--- config.mk ---
export PLATFORM = ihp-sg13g2
export DESIGN_NAME = ask_sym_src
export DESIGN_NICKNAME = d
export VERILOG_FILES = /design/src/rtl/ask_sym_src.sv
export SDC_FILE = /design/constraint.sdc
export NUM_CORES = 1
export LEC_CHECK = 0
export BUFFER_PORTS_ARGS = -buffer_cell sg13g2_buf_1
export CAP_MARGIN = 10
export CORE_ASPECT_RATIO = 0.75
export CORE_UTILIZATION = 40
export DETAILED_ROUTE_END_ITERATION = 16
export HOLD_SLACK_MARGIN = 0.02
export MAX_ROUTING_LAYER = Metal4
export PLACE_DENSITY_LB_ADDON = 0.2
export SLEW_MARGIN = 10
export SYNTH_ARGS = -nofsm -noshare
export SYNTH_HDL_FRONTEND = slang
export SYNTH_SLANG_ARGS = --single-unit
--- constraint.sdc ---
create_clock -name sys_clk -period 3.03 [get_ports sys_clk]
set_input_delay 0.1515 -clock sys_clk [delete_from_list [all_inputs] [get_ports sys_clk]]
set_output_delay 0.1515 -clock sys_clk [all_outputs]
set_load 0.02 [all_outputs]
--- src/rtl/ask_sym_src.sv ---
// 4-ASK test-stimulus source: PRBS-driven Gray-mapped symbols, upsampled to sample rate,
// with zero-stuff, hold, periodic-impulse and silence modes.
module ask_sym_src #(
  parameter int unsigned              WIDTH      = 18,
  parameter logic [21:0]              SEED       = 22'h3FFFFF,
  parameter logic signed [WIDTH-1:0]  MAG_HI     = 18'sd98303,
  parameter logic signed [WIDTH-1:0]  MAG_LO     = 18'sd32768,
  parameter logic signed [WIDTH-1:0]  IMP_AMP    = 18'sd98303,
  parameter int unsigned              IMP_PERIOD = 64
) (
  input  logic                     sys_clk,
  input  logic                     reset,
  input  logic                     sam_clk_en,
  input  logic                     sym_clk_en,
  input  logic [1:0]               mode,
  output logic signed [WIDTH-1:0]  x_out,
  output logic [1:0]               sym_out,
  output logic                     sym_valid
);

  localparam int unsigned    CW   = (IMP_PERIOD > 2) ? $clog2(IMP_PERIOD) : 1;
  localparam logic [CW-1:0]  LAST = CW'(IMP_PERIOD - 1);

  typedef enum logic [1:0] {IDLE, PULSE, GAP} state_t;

  state_t                   r_state;
  logic [21:0]              r_lfsr;
  logic [1:0]               r_mode;
  logic [CW-1:0]            r_imp_cnt;
  logic signed [WIDTH-1:0]  r_x;
  logic [1:0]               r_sym;
  logic                     r_valid;

  logic                     w_sym_tick;
  logic                     w_fb1;
  logic                     w_fb2;
  logic [1:0]               w_mode_eff;
  logic signed [WIDTH-1:0]  w_level;

  assign w_sym_tick = sam_clk_en & sym_clk_en;
  // Two Fibonacci steps folded into one: second feedback taps are the first taps shifted by one.
  assign w_fb1      = r_lfsr[21] ^ r_lfsr[20];
  assign w_fb2      = r_lfsr[20] ^ r_lfsr[19];
  // The mode being latched on this tick already governs this tick's sample.
  assign w_mode_eff = w_sym_tick ? mode : r_mode;

  always_comb begin
    w_level = '0;
    unique case ({w_fb1, w_fb2})
      2'b00: w_level = -MAG_HI;
      2'b01: w_level = -MAG_LO;
      2'b11: w_level =  MAG_LO;
      2'b10: w_level =  MAG_HI;
    endcase
  end

  always_ff @(posedge sys_clk or posedge reset) begin
    if (reset) begin
      r_state   <= IDLE;
      r_lfsr    <= SEED;
      r_mode    <= 2'd0;
      r_imp_cnt <= '0;
      r_x       <= '0;
      r_sym     <= 2'b00;
      r_valid   <= 1'b0;
    end else begin
      r_valid <= 1'b0;
      if (sam_clk_en) begin
        if (sym_clk_en) begin
          r_mode  <= mode;
          r_lfsr  <= {r_lfsr[19:0], w_fb1, w_fb2};
          r_sym   <= {w_fb1, w_fb2};
          r_valid <= 1'b1;
        end
        unique case (w_mode_eff)
          2'd0: r_x <= sym_clk_en ? w_level : '0;
          2'd1: if (sym_clk_en) r_x <= w_level;
          2'd2: begin
            // IDLE means we just entered impulse mode: fire immediately and restart the period.
            if (r_state == IDLE || r_imp_cnt == LAST) begin
              r_state   <= PULSE;
              r_imp_cnt <= '0;
              r_x       <= IMP_AMP;
            end else begin
              r_state   <= GAP;
              r_imp_cnt <= r_imp_cnt + CW'(1);
              r_x       <= '0;
            end
          end
          default: r_x <= '0;
        endcase
        if (w_mode_eff != 2'd2) begin
          r_state   <= IDLE;
          r_imp_cnt <= '0;
        end
      end
    end
  end

  assign x_out     = r_x;
  assign sym_out   = r_sym;
  assign sym_valid = r_valid;

endmodule

==> flow_summary_export.csv, run 1 <==
group,metric,value,unit
status,status,"complete, no violations",
setup_path,cp.depth,4,
drt,antenna_left,0,
grt,busiest_layer,"Metal2",
grt,metal4_usage,0,%
cts,numCtsBuffers,9,
grt,grt_max_degree,9,
power,peakVddDrop,2.324,mV
grt,antenna_found_initial,0,
setup_path,cp_cell_sequence,"nand4_1 > o21ai_1 > nand3b_1 > o21ai_1",
cts,cts_root_buf,"buf_4",
cts,path_clk_slew,40,ps
placed_design,port_buffers,26,
synthesis,yosysSeqAreaShare,60.23,%
setup_path,critPathKind,"reg -> reg",
grt,overflow,0,
finish,num_antenna_cells,0,
cts,clock_latency,220,ps
placed_design,dpl_cell_area,0.003387,mm^2
timing,clock.fmax,856.8,MHz
flow_run,max_cap_viol_count,0,
drt,vias,1212,
setup_path,crit_buf_inv,0,
floorplanning,core_area,0.007838,mm^2
floorplanning,taps,0,
drt,wl_per_cell,25.73,um
finish,syn_to_final_growth,8.143,%
power,swShare,21.75,%
power,powerDensity,437.3,mW/mm^2
grt,first_global_vias,1281,
timing,finalCritPeriodShare,38.52,%
floorplanning,ios,27,
timing,setup_viol,0,
timing,holdWs,139.9,ps
synthesis,synth_nets,170,
timing,slew_viol_final,0,
setup_path,end_kind,"flop",
drt,remaining_drc_errors,0,
min_path,hold_class,"in -> reg",
drt,wl,4991,um
power,total_power,1.539,mW
floorplanning,die-area,0.01574,mm^2
timing,hold_viol,0,
grt,grt_util_metal3,7.617,%
cts,postCtsSetupBuffers,0,
setup_path,arrival,1260,ps
floorplanning,die_w,139.1,um
setup_path,cpLargestDelayFamily,"simple AND/OR/NAND/NOR gates",
setup_path,cp-start-kind,"flop",
synthesis,ys_seq_elements,40,
timing,drv_fanout,0,
synthesis,yosysTopAreaCell,"dfrbpq_1",
finish,finalNetCount,202,
placed_design,place.gp.congestion,0.6466,
drt,drtPass1Iterations,4,
cts,cts_buffer_depth,2,
synthesis,synth_most_common_cell,"dfrbpq_1",
synthesis,yosysWarnings,1,
finish,drive_gt1_share,5.155,%
setup_path,critPathLaunch,"r_imp_cnt[1]",
power,power_switching,0.3346,mW
placed_design,hpwl,3860,um
drt,vias_per_cell,6.247,
finish,fin_area,0.003518,mm^2
power,p_comb_share,18.6,%
cts,cts_htree_levels,3,
cts,cts_hold_buffers,0,
setup_path,cpMostUsedCell,"o21ai_1",
power,seqPwrFrac,67.1,%
timing,setup_tns,0,ps
setup_path,rr_startpoint,"r_imp_cnt[1]",
cts,cts_tree,"built",
power,clkPwrFrac,14.3,%
floorplanning,die_y,113.1,um
drt,drt_iter0_markers,70,
setup_path,slowest_delay,300,ps
setup_path,cpMaxStageDelayCell,"nand4_1",
grt,grt_use_total,6.808,%
synthesis,synth_cells,164,
floorplanning,initial_core_util,41.50,%
synthesis,synth_common_cells,"dfrbpq_1, mux2_1, buf_1, nand2_1, o21ai_1",
timing,worst_slew_pin_slew,329.7,ps
synthesis,synthTopCellsByArea,"dfrbpq_1, mux2_1, buf_1",
timing,slew_headroom,86.85,%
setup_path,cp.required,3120,ps
timing,layout_min_cycle_time,1167,ps
setup_path,r2r_cells,4,
power,leakagePower,287.2,nW
setup_path,r2r-end,"r_state[0]",
cts,clock_sinks,40,
timing,rsz0062_at_grt,"false",
cts,postCtsResizedCells,0,
synthesis,synth_cell_types,23,
synthesis,synth_top_area_share,60.23,%
grt,grt_pass1_wl,8280,um
setup_path,crit_fanout,6,
synthesis,syn_area,0.003253,mm^2
synthesis,ys.flop_type,"dfrbpq_1",
timing,setup_ws,1863,ps
min_path,hp-start,"mode[0]",
setup_path,crit_end,"r_state[0]",
synthesis,syn_area_per_cell,19.84,um^2
floorplanning,rows,20,
grt,use_metal2,12.50,%
power,p_int,1.204,mW
timing,clock_skew,3.770,ps
setup_path,reg2reg_slack,1860,ps
placed_design,dp_slack,1804,ps
## registers in the layout (all words and copies together), names as in the netlist
signal	cells
x_out	5
r_mode	2
r_lfsr	22
r_imp_cnt	6
sym_valid	1
r_state	2
sym_out	2
## how the worst min path moves through the flow
stage            endpoint  cells past startpoint  slack, ps
3_5_place_dp   r_state[1]                      2        280
2_1_floorplan  r_state[1]                      2        270
4_1_cts         r_mode[0]                      2        140
3_3_place_gp    x_out[15]                      2        270
5_1_grt         r_mode[0]                      2        130
6_report        r_mode[0]                      2        140
## area by class of cell
type / instances / area, um^2
repair buffers: 40 / 290.3
multi-input cells: 95 / 1083
inverters: 10 / 54.43
clock buffers: 9 / 130.6
fillers: 466 / 4320
flip-flops and latches: 40 / 1960
## cell usage in the layout (no fill, tap or decap)
master / Yosys / routed
nor2b_1: 2 / 2
nand2b_1: 3 / 3
nor2_1: 5 / 5
a21o_1: 2 / 2
dfrbpq_1: 40 / 40
nand3_1: 7 / 7
a21oi_1: 7 / 7
buf_4: 0 / 9
a221oi_1: 1 / 1
or2_1: 2 / 2
nand2_1: 13 / 13
o21ai_1: 11 / 11
nand3b_1: 3 / 3
nor3_1: 5 / 5
mux2_1: 22 / 22
and3_1: 1 / 1
inv_1: 10 / 10
a22oi_1: 1 / 1
buf_1: 17 / 40
xor2_1: 2 / 2
nand4_1: 7 / 7
nand2_2: 1 / 1
## metrics by stage
step	util, %	cells
2_1_floorplan	-	164
3_3_place_gp	43.22	185
3_5_place_dp	43.22	185
4_1_cts	44.88	194
5_1_grt	44.88	194
6_report	44.88	194
## routing by layer
metal,part of all wire (%),wire length [um]
Metal2,52,2589
Metal4,0.94,47
Metal5,0,0
Metal3,47,2354
## power by group through the flow
| stage | Sequential [mW] | Clock [mW] | Combinational, mW |
|---|---|---|---|
| after detailed placement | 1.04 | 0 | 0.289 |
| after floorplan | 1.04 | 0 | 0.203 |
| after CTS | 1.04 | 0.227 | 0.293 |
| after global placement | 1.04 | 0 | 0.282 |
| after global routing | 1.05 | 0.248 | 0.319 |
| final | 1.03 | 0.219 | 0.287 |
## kinds of logic after synthesis
family	synth area share (%)
flops	60.23
mux	12.27
simple gates	13.55
buf+inv	6.470
compound gates	6.580
xor+xnor	0.8924
Power figures use the tool's default switching activity.
==> run 2: changes to the inputs <==
==> constraint.sdc (replaced) <==
create_clock -name sys_clk -period 1 [get_ports sys_clk]
set_input_delay 0.05 -clock sys_clk [delete_from_list [all_inputs] [get_ports sys_clk]]
set_output_delay 0.05 -clock sys_clk [all_outputs]
set_load 0.02 [all_outputs]
==> run 2 against run 1 <==
  * Die area unchanged
  * Worst setup slack got worse by 1800 ps
  * Clock skew increased by 2.3 ps
  * Clock power increased to 3.0 times the previous value
  * Clock-buffer cell count unchanged
  * Non-clock buffer count increased by 6
  * Sequential power increased to 3.0 times the previous value
  * Design area increased by 2.7%
  * Final cell count increased by 3.1%
  * First-iteration DRC count decreased by 29%
==> flow_summary_export.csv, run 2 (same netlist as run 1, synthesis figures left out) <==
group,metric,value,unit
cts,clock_latency,220,ps
flow_run,max_cap_viol_count,0,
cts,path_clk_slew,40,ps
finish,fin_area,0.003612,mm^2
timing,clock.fmax,1037,MHz
setup_path,arrival,1070,ps
timing,slew_headroom,91.14,%
drt,remaining_drc_errors,0,
power,p_int,3.661,mW
placed_design,hpwl,3811,um
setup_path,crit_buf_inv,1,
cts,cts_buffer_depth,2,
power,seqPwrFrac,67.3,%
finish,syn_to_final_growth,11.04,%
grt,grt_max_degree,9,
placed_design,dpl_cell_area,0.003460,mm^2
floorplanning,die_y,113.1,um
finish,drive_gt1_share,8.500,%
drt,drt_iter0_markers,50,
placed_design,place.gp.congestion,0.6466,
cts,cts_tree,"built",
drt,vias_per_cell,6.180,
finish,multiInputGateArea,0.001085,mm^2
finish,num_antenna_cells,0,
drt,vias,1236,
finish,finalCoreUtilization,46.09,%
drt,drtPass1Iterations,4,
cts,cts_htree_levels,3,
timing,hold_viol,0,
timing,layout_min_cycle_time,964.0,ps
setup_path,cp.required,1110,ps
power,peakVddDrop,11.47,mV
timing,finalCritPeriodShare,96.40,%
cts,postCtsSetupBuffers,0,
setup_path,cpMaxStageDelayCell,"dfrbpq_1",
power,clkPwrFrac,14.3,%
grt,first_global_vias,1363,
grt,antenna_found_initial,0,
setup_path,crit_fanout,5,
finish,layout_common_cells,"buf_1, dfrbpq_1, mux2_1",
cts,cts_root_buf,"buf_4",
finish,largest_register_ffs,22,
finish,top_register,"r_lfsr",
floorplanning,taps,0,
drt,antenna_left,0,
power,power_switching,0.9904,mW
grt,overflow,0,
timing,clock_skew,6.100,ps
setup_path,end_kind,"flop",
cts,clock_sinks,40,
timing,drv_fanout,0,
floorplanning,die_w,139.1,um
finish,finalNetCount,208,
grt,grt_pass1_wl,8006,um
floorplanning,rows,20,
timing,setup_viol,0,
min_path,hold_class,"in -> reg",
timing,worst_slew_pin_slew,222.1,ps
status,status,"complete, no violations",
setup_path,slowest_delay,220,ps
power,p_comb_share,18.4,%
drt,wl_per_cell,24.53,um
setup_path,cpLargestDelayFamily,"simple AND/OR/NAND/NOR gates",
setup_path,cp_cell_sequence,"nand4_1 > buf_1 > nor3_1 > nand3_1 > nand3_1",
floorplanning,die-area,0.01574,mm^2
placed_design,port_buffers,26,
drt,wl,4905,um
setup_path,critPathKind,"reg -> reg",
setup_path,cpMostUsedCell,"nand3_1",
floorplanning,ios,27,
finish,regArea,0.001963,mm^2
grt,grt_use_total,6.571,%
setup_path,cp-start-kind,"flop",
finish,final_common_cell,"buf_1",
timing,slew_viol_final,0,
finish,final.fill_count,460,
floorplanning,core_area,0.007838,mm^2
power,leakagePower,282.9,nW
power,swShare,21.29,%
power,powerDensity,1288,mW/mm^2
floorplanning,initial_core_util,41.50,%
cts,numCtsBuffers,9,
run 2: changes by cell type in the layout (fill, tap and decap cells not counted), sizes merged:
cell and change:
buf +5, dlygate4sd3 +1
run 2: cell type report:
cell class,instances,area share [%]
multi-input cells,95,30.04
repair buffers,46,10.50
flip-flops and latches,40,54.34
clock buffers,9,3.616
inverters,10,1.507
run 2: per-layer routing:
| layer | routed length, um | GRT usage (%) | vias to the layer above | share of wire (%) |
|---|---|---|---|---|
| Metal3 | 2443 | 8.129 | 18 | 50 |
| Metal4 | 70 | 0 | 0 | 1.4 |
| Metal1 | - | - | 660 | - |
| Metal5 | 0 | - | - | 0 |
| Metal2 | 2392 | 10.98 | 558 | 49 |
run 2: power groups by stage:
stage | logic (mW) | clock network (mW) | registers [mW]
floorplan | 0.615 | 0 | 3.16
global placement | 0.861 | 0 | 3.15
detailed placement | 0.869 | 0 | 3.17
CTS | 0.871 | 0.682 | 3.14
global route | 0.948 | 0.745 | 3.19
finish | 0.856 | 0.665 | 3.13
run 2: worst reg2reg max path: cells and delay by family, from the launching register on:
family / cells / stage delay [ps]
flip-flops: 1 / 220
buffers and inverters: 1 / 150
AND/OR/NAND/NOR: 4 / 470
run 2: repair_timing:
item                                    CTS  global route
hold buffers                              0             1
endpoints found under the setup margin    0             7
resized for setup                         0             3
hold endpoints to repair                  0             1
run 2: final timing paths:
check	to	slack (ps)	depth (start not counted)	from
worst max-delay path	r_imp_cnt[4]	40	5	r_imp_cnt[3]
worst min-delay path	r_mode[1]	130	4	sam_clk_en
worst max register to register	r_imp_cnt[4]	40	5	r_imp_cnt[3]
worst min register to register	r_state[0]	300	2	r_state[0]
max in group asynchronous	r_lfsr[16]	530	3	reset
min in group asynchronous	r_lfsr[1]	170	2	reset
run 2: per-stage QoR:
stage / instances / hold slack [ps] / setup WS [ps] / TNS (ps) / power (mW)
final: 200 / 131.9 / 36.00 / 0 / 4.652
after detailed placement: 190 / 263.9 / 63.96 / 0 / 4.037
after floorplan: 164 / 181.3 / 45.65 / 0 / 3.777
after global routing: 200 / 144.8 / -3.209 / -3.209 / 4.883
after CTS: 199 / 22.82 / 46.54 / 0 / 4.696
after global placement: 190 / 268.5 / 80.51 / 0 / 4.011
==> run 3: changes to the inputs <==
--- a/config.mk
+++ b/config.mk
@@ -12,7 +12,6 @@
 export DETAILED_ROUTE_END_ITERATION = 16
 export HOLD_SLACK_MARGIN = 0.02
 export MAX_ROUTING_LAYER = Metal4
-export PLACE_DENSITY_LB_ADDON = 0.2
 export SLEW_MARGIN = 10
 export SYNTH_ARGS = -nofsm -noshare
 export SYNTH_HDL_FRONTEND = slang
==> run 3 against run 2 <==
  * Final cell count increased by 2.5%
  * Die area stayed put
  * Clock power hardly changed
  * Critical endpoint unchanged
==> flow_summary_export.csv, run 3 (same netlist as run 1, synthesis figures left out) <==
group,metric,value,unit
floorplanning,core_area,0.007838,mm^2
drt,vias_per_cell,6.405,
setup_path,slowest_delay,200,ps
setup_path,critPathKind,"reg -> reg",
floorplanning,initial_core_util,41.50,%
cts,numCtsBuffers,9,
cts,cts_buffer_depth,2,
floorplanning,die_w,139.1,um
min_path,hold_class,"in -> reg",
floorplanning,die-area,0.01574,mm^2
status,status,"complete, no violations",
placed_design,hpwl,3994,um
finish,multiInputGateArea,0.001085,mm^2
drt,drtPass1Iterations,4,
flow_run,max_cap_viol_count,0,
drt,drt_iter0_markers,72,
setup_path,cp_cell_sequence,"nand4_1 > buf_2 > nor3_1 > nand3_1 > nand3_1",
drt,wl,5292,um
finish,syn_to_final_growth,12.33,%
timing,clock_skew,2.058,ps
cts,cts_root_buf,"buf_4",
grt,grt_pass1_wl,8460,um
cts,clock_latency,230,ps
placed_design,place.gp.congestion,0.6460,
timing,setup_viol,0,
finish,drive_gt1_share,10.73,%
finish,fin_area,0.003654,mm^2
placed_design,port_buffers,26,
grt,antenna_found_initial,0,
cts,path_clk_slew,40,ps
finish,layout_common_cells,"buf_1, dfrbpq_1, mux2_1",
timing,clock.fmax,1058,MHz
timing,worst_slew_pin_slew,200.2,ps
finish,regArea,0.001967,mm^2
drt,wl_metal2,2479,um
setup_path,cp-start-kind,"flop",
setup_path,cp.required,1100,ps
cts,cts_tree,"built",
timing,slew_viol_final,0,
drt,remaining_drc_errors,0,
power,peakVddDrop,9.653,mV
cts,clock_sinks,40,
finish,num_antenna_cells,0,
finish,final_common_cell,"buf_1",
finish,largest_register_ffs,22,
placed_design,dp_slack,29.13,ps
setup_path,cpLargestDelayFamily,"simple AND/OR/NAND/NOR gates",
power,total_power,4.683,mW
drt,wl_per_cell,25.81,um
floorplanning,rows,20,
timing,slew_headroom,92.02,%
grt,grt_max_degree,9,
timing,setup_ws,54.86,ps
setup_path,crit_fanout,5,
drt,antenna_left,0,
drt,wl_metal3,2601,um
timing,drv_fanout,0,
floorplanning,die_y,113.1,um
finish,finalCoreUtilization,46.62,%
setup_path,end_kind,"flop",
placed_design,dpl_cell_area,0.003484,mm^2
placed_design,placed_cells,192,
cts,cts_hold_buffers,0,
setup_path,arrival,1050,ps
power,leakagePower,282.6,nW
timing,hold_viol,0,
drt,wl_metal4,211,um
timing,finalCritPeriodShare,94.51,%
drt,vias,1313,
floorplanning,ios,27,
timing,layout_min_cycle_time,945.1,ps
grt,grt_use_total,6.963,%
finish,final.fill_count,449,
grt,first_global_vias,1370,
setup_path,cpMostUsedCell,"nand3_1",
power,powerDensity,1281,mW/mm^2
setup_path,crit_buf_inv,1,
finish,finalNetCount,213,
floorplanning,taps,0,
finish,final_cells,205,
grt,overflow,0,
finish,top_register,"r_lfsr",
cts,cts_htree_levels,3,
setup_path,cpMaxStageDelayCell,"dfrbpq_2",
[run 3: through the flow]
stage	hold WS (ps)	TNS [ps]
after floorplan	181.3	0
after global placement	273.9	0
after detailed placement	279.2	0
after CTS	43.84	0
after global routing	27.42	-7.179
final	49.30	0
[run 3: layout make-up]
| type | instances | area share [%] |
|---|---|---|
| Inverter | 10 | 1.490 |
| Sequential cell | 40 | 53.82 |
| Multi-Input combinational cell | 95 | 29.69 |
| Clock buffer | 9 | 3.575 |
| Timing Repair Buffer | 51 | 11.42 |
[run 3: worst paths after layout]
check / slack (ps) / end / startpoint / cells after the start
setup / recovery: 50 / r_imp_cnt[4] / r_imp_cnt[3] / 5
hold / removal: 50 / r_mode[0] / mode[0] / 2
setup reg to reg: 50 / r_imp_cnt[4] / r_imp_cnt[3] / 5
hold reg to reg: 290 / x_out[15] / x_out[15] / 2
max in group asynchronous: 550 / r_lfsr[12] / reset / 4
min in group asynchronous: 180 / r_mode[0] / reset / 2
[run 3: metal layers]
metal	GRT usage (%)	share of wire, %	up-vias
Metal1	-	-	669
Metal2	11.85	47	598
Metal3	8.330	49	46
Metal4	0.1851	4.0	0
Metal5	-	0	-
[run 3: worst register-to-register path, stage delays in order, from the launching register on]
cell,delay [ps]
dfrbpq_2,200
nand4_1,160
buf_2,140
nor3_1,130
nand3_1,130
nand3_1,60
[run 3: repair_timing]
action / CTS / global route
setup buffers: 0 / 4
resized for setup: 0 / 6
setup endpoints to repair: 0 / 6
[run 3: power by group]
group | switching [mW] | total [mW] | internal [mW]
sequential | 0.227 | 3.14 | 2.92
clock | 0.336 | 0.665 | 0.329
combinational | 0.453 | 0.873 | 0.421
total | 1.02 | 4.68 | 3.67
